==> config.mk <==
export PLATFORM = ihp-sg13g2
export DESIGN_NAME = axil_master
export DESIGN_NICKNAME = d
export VERILOG_FILES = /design/src/rtl/axil_master_pkg.sv /design/src/rtl/axil_master.sv
export SDC_FILE = /design/constraint.sdc
export NUM_CORES = 1
export LEC_CHECK = 0
export BUFFER_PORTS_ARGS = -buffer_cell sg13g2_buf_2
export CAP_MARGIN = 20
export CORE_AREA = 18 18 151 154
export DETAILED_ROUTE_END_ITERATION = 12
export DIE_AREA = 0 0 169 172
export GPL_TIMING_DRIVEN = 1
export PLACE_DENSITY = 0.77
export SYNTH_ARGS = -nofsm -noshare
export SYNTH_HDL_FRONTEND = slang
export SYNTH_SLANG_ARGS = --single-unit
==> constraint.sdc <==
create_clock -name clk -period 1.3 [get_ports clk]
set_input_delay 0.195 -clock clk [delete_from_list [all_inputs] [get_ports clk]]
set_output_delay 0.195 -clock clk [all_outputs]
set_load 0.02 [all_outputs]
==> src/rtl/axil_master_pkg.sv <==
// Shared definitions for the AXI4-Lite initiator: bus widths, FSM states, AXI response codes.
package axil_master_pkg;

  localparam int unsigned MEM_ADDR_W = 32;
  localparam int unsigned MEM_DATA_W = 32;

  localparam logic [1:0] AXI_RESP_OKAY   = 2'b00;
  localparam logic [1:0] AXI_RESP_SLVERR = 2'b10;
  localparam logic [1:0] AXI_RESP_DECERR = 2'b11;

  typedef enum logic [2:0] {
    ST_IDLE    = 3'd0,
    ST_WR_REQ  = 3'd1,
    ST_WR_RESP = 3'd2,
    ST_RD_ADDR = 3'd3,
    ST_RD_DATA = 3'd4
  } axil_state_e;

endpackage

==> src/rtl/axil_master.sv <==
// Single-outstanding request/response port to AXI4-Lite initiator.
// Define AXIL_BRESP_EN to add the B channel and report bresp[1] as rsp_err.
module axil_master
  import axil_master_pkg::*;
#(
  parameter int unsigned ADDR_W = MEM_ADDR_W,
  parameter int unsigned DATA_W = MEM_DATA_W
) (
  input  logic                clk,
  input  logic                rst_n,
  input  logic                req_valid,
  output logic                req_ready,
  input  logic                req_we,
  input  logic [ADDR_W-1:0]   req_addr,
  input  logic [DATA_W-1:0]   req_wdata,
  input  logic [DATA_W/8-1:0] req_wstrb,
  output logic                rsp_valid,
  output logic [DATA_W-1:0]   rsp_rdata,
  output logic                rsp_err,
  output logic [ADDR_W-1:0]   m_axi_awaddr,
  output logic                m_axi_awvalid,
  input  logic                m_axi_awready,
  output logic [DATA_W-1:0]   m_axi_wdata,
  output logic [DATA_W/8-1:0] m_axi_wstrb,
  output logic                m_axi_wvalid,
  input  logic                m_axi_wready,
`ifdef AXIL_BRESP_EN
  input  logic [1:0]          m_axi_bresp,
  input  logic                m_axi_bvalid,
  output logic                m_axi_bready,
`endif
  output logic [ADDR_W-1:0]   m_axi_araddr,
  output logic                m_axi_arvalid,
  input  logic                m_axi_arready,
  input  logic [DATA_W-1:0]   m_axi_rdata,
  input  logic                m_axi_rvalid,
  output logic                m_axi_rready
);

  localparam int unsigned STRB_W = DATA_W / 8;

  axil_state_e       state_q, state_d;
  logic              req_ready_q, req_ready_d;
  logic              awvalid_q, awvalid_d;
  logic              wvalid_q, wvalid_d;
  logic              arvalid_q, arvalid_d;
  logic              rready_q, rready_d;
  logic              bready_q, bready_d;
  logic              aw_done_q, aw_done_d;
  logic              w_done_q, w_done_d;
  logic [ADDR_W-1:0] addr_q, addr_d;
  logic [DATA_W-1:0] wdata_q, wdata_d;
  logic [STRB_W-1:0] wstrb_q, wstrb_d;
  logic              rsp_valid_q, rsp_valid_d;
  logic [DATA_W-1:0] rsp_rdata_q, rsp_rdata_d;
  logic              rsp_err_q, rsp_err_d;
  logic              aw_hs, w_hs;

  assign aw_hs = awvalid_q & m_axi_awready;
  assign w_hs  = wvalid_q & m_axi_wready;

  // Next-state and registered-output logic
  always_comb begin
    state_d     = state_q;
    awvalid_d   = awvalid_q;
    wvalid_d    = wvalid_q;
    arvalid_d   = arvalid_q;
    aw_done_d   = aw_done_q;
    w_done_d    = w_done_q;
    addr_d      = addr_q;
    wdata_d     = wdata_q;
    wstrb_d     = wstrb_q;
    rsp_valid_d = 1'b0;
    rsp_err_d   = 1'b0;
    rsp_rdata_d = rsp_rdata_q;
    case (state_q)
      ST_IDLE: begin
        if (req_valid) begin
          addr_d = req_addr;
          if (req_we) begin
            wdata_d   = req_wdata;
            wstrb_d   = req_wstrb;
            awvalid_d = 1'b1;
            wvalid_d  = 1'b1;
            state_d   = ST_WR_REQ;
          end else begin
            arvalid_d = 1'b1;
            state_d   = ST_RD_ADDR;
          end
        end
      end
      ST_WR_REQ: begin
        if (aw_hs) begin
          awvalid_d = 1'b0;
          aw_done_d = 1'b1;
        end
        if (w_hs) begin
          wvalid_d = 1'b0;
          w_done_d = 1'b1;
        end
        // AW and W complete independently; finish once both have been seen
        if ((aw_done_q | aw_hs) && (w_done_q | w_hs)) begin
          aw_done_d = 1'b0;
          w_done_d  = 1'b0;
`ifdef AXIL_BRESP_EN
          state_d   = ST_WR_RESP;
`else
          state_d     = ST_IDLE;
          rsp_valid_d = 1'b1;
`endif
        end
      end
`ifdef AXIL_BRESP_EN
      ST_WR_RESP: begin
        if (m_axi_bvalid) begin
          rsp_valid_d = 1'b1;
          rsp_err_d   = (m_axi_bresp == AXI_RESP_SLVERR) || (m_axi_bresp == AXI_RESP_DECERR);
          state_d     = ST_IDLE;
        end
      end
`endif
      ST_RD_ADDR: begin
        if (m_axi_arready) begin
          arvalid_d = 1'b0;
          state_d   = ST_RD_DATA;
        end
      end
      ST_RD_DATA: begin
        if (m_axi_rvalid) begin
          rsp_rdata_d = m_axi_rdata;
          rsp_valid_d = 1'b1;
          state_d     = ST_IDLE;
        end
      end
      default: state_d = ST_IDLE;
    endcase
    req_ready_d = (state_d == ST_IDLE);
    rready_d    = (state_d == ST_RD_DATA);
    bready_d    = (state_d == ST_WR_RESP);
  end

  always_ff @(posedge clk or negedge rst_n) begin
    if (!rst_n) begin
      state_q     <= ST_IDLE;
      req_ready_q <= 1'b1;
      awvalid_q   <= 1'b0;
      wvalid_q    <= 1'b0;
      arvalid_q   <= 1'b0;
      rready_q    <= 1'b0;
      bready_q    <= 1'b0;
      aw_done_q   <= 1'b0;
      w_done_q    <= 1'b0;
      addr_q      <= '0;
      wdata_q     <= '0;
      wstrb_q     <= '0;
      rsp_valid_q <= 1'b0;
      rsp_rdata_q <= '0;
      rsp_err_q   <= 1'b0;
    end else begin
      state_q     <= state_d;
      req_ready_q <= req_ready_d;
      awvalid_q   <= awvalid_d;
      wvalid_q    <= wvalid_d;
      arvalid_q   <= arvalid_d;
      rready_q    <= rready_d;
      bready_q    <= bready_d;
      aw_done_q   <= aw_done_d;
      w_done_q    <= w_done_d;
      addr_q      <= addr_d;
      wdata_q     <= wdata_d;
      wstrb_q     <= wstrb_d;
      rsp_valid_q <= rsp_valid_d;
      rsp_rdata_q <= rsp_rdata_d;
      rsp_err_q   <= rsp_err_d;
    end
  end

  assign req_ready     = req_ready_q;
  assign rsp_valid     = rsp_valid_q;
  assign rsp_rdata     = rsp_rdata_q;
  assign rsp_err       = rsp_err_q;
  assign m_axi_awaddr  = addr_q;
  assign m_axi_awvalid = awvalid_q;
  assign m_axi_wdata   = wdata_q;
  assign m_axi_wstrb   = wstrb_q;
  assign m_axi_wvalid  = wvalid_q;
  assign m_axi_araddr  = addr_q;
  assign m_axi_arvalid = arvalid_q;
  assign m_axi_rready  = rready_q;
`ifdef AXIL_BRESP_EN
  assign m_axi_bready  = bready_q;
`else
  logic unused_bready;
  assign unused_bready = bready_q;
`endif

endmodule

==> results of run 1 <==
[through the flow]
step	hold slack (ns)	power, uW	cell area, sq um	std cells	setup WS, ns
after global routing	0.0120	14200	10600	555	0.0348
after CTS	0.0178	13700	10600	555	0.129
after detailed placement	0.281	12000	10200	536	0.137
final	0.0376	13600	10600	555	0.130
after floorplan	0.263	9980	7950	297	0.339
after global placement	0.279	11900	10200	536	0.206
[Yosys cell counts, types with 3 or more instances]
cell type | count | area, sq um
a22oi_1 | 4 | 43.4
buf_2 | 8 | 72.6
nand3b_1 | 3 | 38.1
buf_4 | 3 | 43.5
dfrbpq_1 | 110 | 5390
mux2_1 | 100 | 1810
buf_1 | 33 | 240
o21ai_1 | 5 | 45.4
a21oi_1 | 4 | 36.3
inv_1 | 8 | 43.5
[where the power goes]
| part | internal (uW) | switching, uW |
|---|---|---|
| combinational | 2110 | 2310 |
| sequential | 6810 | 635 |
| clock | 932 | 759 |
[registers in the layout, summed over array words and instances, names as in the netlist, 2 cells and up]
register	cells
state_q	2
m_axi_araddr	32
rsp_rdata	32
m_axi_wstrb	4
m_axi_wdata	32
[layer usage]
layer,GRT usage (%),wire (um),vias up
Metal1,-,-,1605
Metal2,21.3,10200,1408
Metal3,12.3,7500,18
Metal4,0,86,0
Metal5,0,0,-
[worst max-delay path by stage]
stage	startpoint	end	slack [ns]	depth (start not counted)
after global placement	state_q[1]$_DFF_PN0_	rsp_rdata[7]$_DFFE_PN0P_	0.21	5
after global routing	state_q[1]$_DFF_PN0_	m_axi_wdata[27]$_DFFE_PN0P_	0.03	5
after floorplan	state_q[1]$_DFF_PN0_	rsp_rdata[10]$_DFFE_PN0P_	0.34	5
after detailed placement	state_q[1]$_DFF_PN0_	m_axi_wdata[15]$_DFFE_PN0P_	0.14	5
final	state_q[1]$_DFF_PN0_	rsp_rdata[21]$_DFFE_PN0P_	0.13	5
after CTS	state_q[1]$_DFF_PN0_	m_axi_wdata[20]$_DFFE_PN0P_	0.13	5
[cell type report]
| cell class | instances | area [sq um] | area share (%) |
|---|---|---|---|
| Sequential cell | 110 | 5390 | 50.9 |
| Timing Repair Buffer | 283 | 2590 | 24.5 |
| Multi-Input combinational cell | 134 | 2150 | 20.3 |
| Clock buffer | 17 | 392 | 3.70 |
| Inverter | 8 | 43.5 | 0.411 |
| Clock inverter | 2 | 10.9 | 0.103 |
| Tie cell | 1 | 7.26 | 0.0686 |
[logic make-up after synthesis]
logic type / count (synthesis) / synth area share [%]
other: 1 / 0.0913
buffers and inverters: 52 / 5.02
AOI/OAI and AO/OA: 13 / 1.57
and+or+nand+nor: 21 / 2.65
muxes: 100 / 22.8
DFF: 110 / 67.8
==> metrics, run 1 <==
residual DRC count 0; # resized after CTS 0; Routed WL 17800 um; Final setup violation count 0; number of max-cap violations 0; post-route antenna net violation count 0; Tcrit/Tclk final between 90 and 100%; Net Count, Synth 405; Setup CP Type reg -> reg; share of cells above drive strength 1 50.1%; crit path cell chain nor2_2 -> nand3_1 -> buf_8 -> buf_1 -> mux2_1; worst hold path startpoint m_axi_wready; num ports around 250; Yosys Warn Count 1; setup TNS 0 ns; DR WL/cell roughly 32 um; worst-margin pin slew about 0.24 ns; PD cells around 1300 mW/mm^2; count of final max-slew check failures 0; synth unique cells 23; Filler cells approximately 850; vias in the first global route roughly 3400; minimum clock period 1.17 ns; Worst-path clk slew about 0.040 ns; Main synth FF type dfrbpq_1; Die ar. 0.0291 sq mm; WP data arrival around 1.4 ns; synthesized instance count 297; cell area after synthesis 0.00795 sq mm; clock sinks 110; Final Hold Fails 0; status complete, but fails checks; clock latency on the worst-skew pair between 0.3 and 0.4 ns; # diodes 0; Max FO, Critical Path 8; Worst Setup Start Kind register; cts bufs inserted 17; Mean Syn Cell Area about 27 sq um; gr usage total under 10%; R2R depth 5; largest net degree at the start of global routing 17; Post-DP HPWL approximately 15000 um; failing checks fanout limit; input/output buffers 245; Req. time, crit path around 1.5 ns; fmax between 0.8 and 0.9 GHz; row count 35; max-fanout violation count 1; tapcell count 0; Core Box Area roughly 0.018 sq mm; TritonRoute pass-1 iters 4; Core Util, Final slightly above 60%; Seq/Total Area, Yosys between 60% and 70%; CP max stage cell dfrbpq_1; FF-to-FF setup slack about 0.13 ns; leakage roughly 0.52 uW; Area Overhead vs Synth 33.2%; Peak VDD IR 24100 uV; Clock Skew ~0.0033 ns; total gr overflow 0; R2R Path Start state_q[1]$_DFF_PN0_; hold buffer count at cts 0; H-tree depth 4; die height 172 um; Avg Vias per Cell between 5 and 6; commonest cells after routing, fill and taps aside 252 x buf_2, 110 x dfrbpq_1, 100 x mux2_1; root buffer cell buf_4; RSZ-0062 raised after global routing false; Critical Path End Type register; CP max stage delay 0.24 ns; Worst Hold Depth 2; Vias 3031; Buf/Inv on CP 2; first-pass GRT wire length roughly 26000 um; gpl congestion between 0.5 and 0.6; Initial Util 45.3%; CP delay by family, top simple AND/OR/NAND/NOR gates; Starting DRT DRC Count 86; initial antenna violation count 0; # Post-CTS Setup Buffers 0; CTS Buffer Depth 2; Rel. slew slack 90.6%; Net count, final about 660; Die W 169 um; hold crit path type in -> reg; Worst Hold Path EP m_axi_wvalid$_DFFE_PN0P_; #FFs+latches synth 110; RR Endpoint rsp_rdata[21]$_DFFE_PN0P_; TritonCTS clock tree built; commonest non-fill, non-tap cell in the layout buf_2
No activity file was read; power rests on OpenSTA's default activity.
==> run 2: changes to the inputs <==
--- a/config.mk
+++ b/config.mk
@@ -11,7 +11,7 @@
 export DETAILED_ROUTE_END_ITERATION = 12
 export DIE_AREA = 0 0 169 172
 export GPL_TIMING_DRIVEN = 1
-export PLACE_DENSITY = 0.77
+export PLACE_DENSITY = 0.8
 export SYNTH_ARGS = -nofsm -noshare
 export SYNTH_HDL_FRONTEND = slang
 export SYNTH_SLANG_ARGS = --single-unit
==> run 2 against run 1 <==
Critical path type unchanged. Fmax increased by 3.0%. Sequential share of layout area increased by 0.26 points. Register-to-register slack improved by 0.03 ns. Via count decreased by 0.59%. Final area decreased by 0.51%. Die area unchanged. Global-route usage about the same. Non-clock buffer count decreased by 1. Critical endpoint is now m_axi_wdata[3]$_DFFE_PN0P_. The flow still finishes with violations (fanout limit). Wire length increased by 0.66%. Clock skew about the same. Worst setup slack improved by 0.034 ns.
==> metrics, run 2 (same netlist as run 1, synthesis figures left out) <==
R2R depth 5; Filler cells between 800 and 900; H-tree depth 4; failing checks fanout limit; Max FO, Critical Path 8; root buffer cell buf_4; first-pass GRT wire length ~26000 um; Peak VDD IR 10200 uV; vias in the first global route 3400; tapcell count 0; Finished Cell Area approximately 0.011 sq mm; Area Overhead vs Synth 32.5%; Metal4 Wirelength ~190 um; FF-to-FF setup slack between 0.15 and 0.2 ns; largest net degree at the start of global routing 17; count of final max-slew check failures 0; leakage between 0.5 and 0.6 uW; Vias roughly 3000; R2R Path Start state_q[1]$_DFF_PN0_; number of max-cap violations 0; input/output buffers around 250; row count 35; Post-DP HPWL 14900 um; Worst-path clk slew 0.04 ns; WP data arrival around 1.4 ns; TritonRoute pass-1 iters 4; Starting DRT DRC Count between 80 and 90; Req. time, crit path roughly 1.5 ns; status complete, but fails checks; Avg Vias per Cell ~5.4; hold crit path type in -> reg; fmax just under 0.9 GHz; cts bufs inserted 17; clock latency on the worst-skew pair 0.33 ns; multi-input combinational cell area around 0.0022 sq mm; Clock Skew around 0.0030 ns; Critical Path End Type register; die height 172 um; wire length on Metal2 9990 um; TritonCTS clock tree built; RSZ-0062 raised after global routing false; slack of the critical path approximately 0.16 ns; commonest non-fill, non-tap cell in the layout buf_2; Final setup violation count 0; Die W between 150 and 200 um; Tcrit/Tclk final between 80% and 90%; setup TNS 0 ns; crit path capture m_axi_wdata[3]$_DFFE_PN0P_; Post-DP Area 0.0101 sq mm; Rel. slew slack around nine tenths; Worst Setup Start Kind register; # Post-CTS Setup Buffers 0; PD cells ~1300 mW/mm^2; Setup CP Type reg -> reg; gr usage total under 10%; sequential cell area 0.00539 sq mm; residual DRC count 0; # diodes 0; CTS Buffer Depth 2; max-fanout violation count 1; post-route antenna net violation count 0; DR WL/cell about 32 um; initial antenna violation count 0; Net count, final between 600 and 700; Die ar. 0.0291 sq mm; clock sinks 110; Initial Util a little under half; Core Util, Final between 60% and 70%; Final Hold Fails 0; total gr overflow 0; DR WL Metal3 7700 um; Placement Setup Slack ~0.17 ns; worst setup path startpoint state_q[1]$_DFF_PN0_; Core Box Area around 0.018 sq mm; gpl congestion roughly 0.56; share of cells above drive strength 1 49.3%; commonest cells after routing, fill and taps aside 249 x buf_2, 110 x dfrbpq_1, 100 x mux2_1; minimum clock period roughly 1.1 ns; Routed WL between 15000 and 20000 um; post-route insts no fill 554; RR Endpoint m_axi_wdata[3]$_DFFE_PN0P_; worst hold path startpoint m_axi_awready; num ports 247; worst-margin pin slew approximately 0.22 ns; Placed Cells ~530
run 2: cell count changes in the layout (fill, tap and decap cells not counted), sizes merged:
cell / delta
buf: -2
dlygate4sd3: +1
run 2: worst min-delay path by stage:
stage,endpoint,slack (ns),cells past startpoint
finish,m_axi_awvalid$_DFFE_PN0P_,0.03,2
global route,m_axi_awvalid$_DFFE_PN0P_,0.002,2
CTS,m_axi_wvalid$_DFFE_PN0P_,0.01,2
detailed placement,w_done_q$_DFFE_PN0P_,0.28,2
global placement,aw_done_q$_DFFE_PN0P_,0.28,2
floorplan,w_done_q$_DFFE_PN0P_,0.26,2
run 2: layout make-up:
type	count	share of cell area, %
clock buffers	17	3.72
multi-input cells	134	20.4
inverters	8	0.414
repair buffers	282	24.1
clock inverters	2	0.103
tie cells	1	0.0689
flip-flops and latches	110	51.2
run 2: where the power goes:
group	internal [uW]	switching, uW	total, uW
combinational	2100	2310	4410
clock	932	743	1680
sequential	6810	619	7430
run 2: metal layers:
layer / vias up / GRT usage (%) / part of all wire, %
Metal1: 1597 / - / -
Metal5: - / 0 / 0
Metal3: 22 / 12.6 / 43
Metal2: 1394 / 20.8 / 56
Metal4: 0 / 0 / 1.0
run 2: what timing repair did:
| action | CTS | global route |
|---|---|---|
| setup endpoints to repair | 0 | 0 |
| resized for setup | 0 | 0 |
| hold endpoints to repair | 0 | 1 |
| hold buffers | 0 | 1 |
run 2: critical path: stages (launching register included):
cell and delay (ns):
dfrbpq_1 0.23, nor2_2 0.17, nand3_1 0.14, buf_4 0.12
buf_1 0.18, mux2_1 0.17
run 2: through the flow:
step | total power, uW | hold WS (ns)
global route | 14100 | 0.00217
finish | 13500 | 0.0341
floorplan | 9980 | 0.263
global placement | 11900 | 0.279
CTS | 13700 | 0.0120
detailed placement | 12000 | 0.281
==> run 3: changes to the inputs <==
--- a/config.mk
+++ b/config.mk
@@ -7,9 +7,9 @@
 export LEC_CHECK = 0
 export BUFFER_PORTS_ARGS = -buffer_cell sg13g2_buf_2
 export CAP_MARGIN = 20
-export CORE_AREA = 18 18 151 154
+export CORE_AREA = 18 18 189 124
 export DETAILED_ROUTE_END_ITERATION = 12
-export DIE_AREA = 0 0 169 172
+export DIE_AREA = 0 0 207 142
 export GPL_TIMING_DRIVEN = 1
 export PLACE_DENSITY = 0.8
 export SYNTH_ARGS = -nofsm -noshare
==> run 3 against run 2 <==
Final cell count rose by 0.36%. The run still ends with fanout limit unresolved. First-iteration DRC count rose by 49%. Via count rose by 2.5%. Critical path type unchanged.
==> metrics, run 3 (same netlist as run 1, synthesis figures left out) <==
fmax 0.839 GHz; post-route antenna net violation count 0; hold crit path type in -> reg; max-fanout violation count 1; input/output buffers 245; TritonRoute pass-1 iters 4; Clock Skew approximately 0.0042 ns; Flop pwr share between 50% and 60%; clock latency on the worst-skew pair 0.30 ns; slack of the critical path roughly 0.11 ns; sequential cell area roughly 0.0054 sq mm; CP max stage cell dfrbpq_1; # resized after CTS 0; Filler cells 828; setup TNS 0 ns; clock sinks 110; WHS around 0.06 ns; Worst Setup Start Kind register; largest net degree at the start of global routing 17; status complete, but fails checks; Buf/Inv on CP 2; Tcrit/Tclk final roughly nine tenths; Worst-path clk slew 0.03 ns; Critical Path End Type register; Placement Setup Slack 0.117 ns; first-pass GRT wire length roughly 27000 um; total gr overflow 0; share of cells above drive strength 1 a little under 50%; commonest cells after routing, fill and taps aside 251 x buf_2, 110 x dfrbpq_1, 100 x mux2_1; worst setup path startpoint state_q[1]$_DFF_PN0_; cts bufs inserted 17; Peak VDD IR 15700 uV; Vias roughly 3000; RSZ-0062 raised after global routing false; num ports between 200 and 250; gpl congestion a little under 0.6; DR WL/cell 32.8 um; Final setup violation count 0; TritonCTS clock tree built; hold buffer count at cts 0; Die ar. 0.0294 sq mm; row count 27; CP delay by family, top buffers and inverters; R2R Path Start state_q[1]$_DFF_PN0_; Area Overhead vs Synth 37.3%; crit path cell chain nor2_2 -> nand3_1 -> buf_2 -> buf_1 -> mux2_1; root buffer cell buf_8; multi-input combinational cell area 0.00215 sq mm; CP max stage delay approximately 0.24 ns; Req. time, crit path around 1.5 ns; commonest non-fill, non-tap cell in the layout buf_2; cell-internal power approximately 11000 uW; WP data arrival about 1.4 ns; leakage 0.502 uW; Setup CP Type reg -> reg; count of final max-slew check failures 0; Net count, final between 600 and 700; post-route insts no fill 556; Core Box Area between 0.015 and 0.02 sq mm; CTS Buffer Depth 2; RR Endpoint m_axi_wdata[7]$_DFFE_PN0P_; worst-margin pin slew 0.241 ns; Initial Util 45.7%; Net Switching a little under 4000 uW; FF-to-FF setup slack about 0.11 ns; residual DRC count 0; gr usage total 8.24%; failing checks fanout limit; Rel. slew slack between 90 and 100%; Die W ~210 um; PD cells ~1300 mW/mm^2; sw frac between 20% and 30%; Avg Vias per Cell 5.55; minimum clock period about 1.2 ns; tapcell count 0; Routed WL between 15000 and 20000 um; number of max-cap violations 0; WP depth 5; crit path capture m_axi_wdata[7]$_DFFE_PN0P_; Final Hold Fails 0; Placed Cells around 540; die height 142 um; initial antenna violation count 0; clock power share 18.8%; Starting DRT DRC Count 125; # diodes 0; # Post-CTS Setup Buffers 0; Max FO, Critical Path 8; vias in the first global route between 3000 and 4000; Post-DP HPWL ~15000 um; Logic pwr share a little under a third; H-tree depth 4; Core Util, Final 62.7%; R2R depth 5
[run 3: routing by layer]
| metal | up-vias | wire length [um] | track usage, % |
|---|---|---|---|
| Metal3 | 30 | 8580 | 13.8 |
| Metal2 | 1457 | 9470 | 19.8 |
| Metal4 | 0 | 169 | 0.0926 |
| Metal1 | 1601 | - | - |
| Metal5 | - | 0 | 0 |
[run 3: power by group through the flow]
stage,Clock [uW],Sequential (uW),Combinational (uW)
3_3_place_gp,0,7460,4440
4_1_cts,2810,7490,4530
3_5_place_dp,0,7500,4530
5_1_grt,2950,7630,4740
6_report,2760,7460,4450
2_1_floorplan,0,8230,1750
[run 3: layout make-up]
class                      count  share of cell area, %
inverter                       8                  0.399
sequential                   110                   49.4
clock buffer                  17                   6.87
multi-input combinational    134                   19.7
tie                            1                 0.0665
clock inverter                 2                 0.0998
timing repair buffer         284                   23.4
[run 3: worst min path at each step]
stage,from,end,slack (ns),cells past startpoint
global route,m_axi_rvalid,m_axi_rready$_DFF_PN0_,0.04,2
finish,m_axi_rvalid,m_axi_rready$_DFF_PN0_,0.06,2
global placement,w_done_q$_DFFE_PN0P_,w_done_q$_DFFE_PN0P_,0.28,2
CTS,m_axi_rvalid,m_axi_rready$_DFF_PN0_,0.04,2
floorplan,w_done_q$_DFFE_PN0P_,w_done_q$_DFFE_PN0P_,0.26,2
detailed placement,aw_done_q$_DFFE_PN0P_,aw_done_q$_DFFE_PN0P_,0.29,2
[run 3: stage by stage]
| stage | cell area (sq um) | total power [uW] |
|---|---|---|
| 6_report | 10900 | 14700 |
| 5_1_grt | 10900 | 15300 |
| 4_1_cts | 10900 | 14800 |
| 3_5_place_dp | 10100 | 12000 |
| 3_3_place_gp | 10100 | 11900 |
| 2_1_floorplan | 7950 | 9980 |
[run 3: worst reg2reg max path: cells and delay by family (launching register included)]
family | cells | stage delay (ns)
and+or+nand+nor | 2 | 0.31
muxes | 1 | 0.18
buffers and inverters | 2 | 0.35
DFF | 1 | 0.24
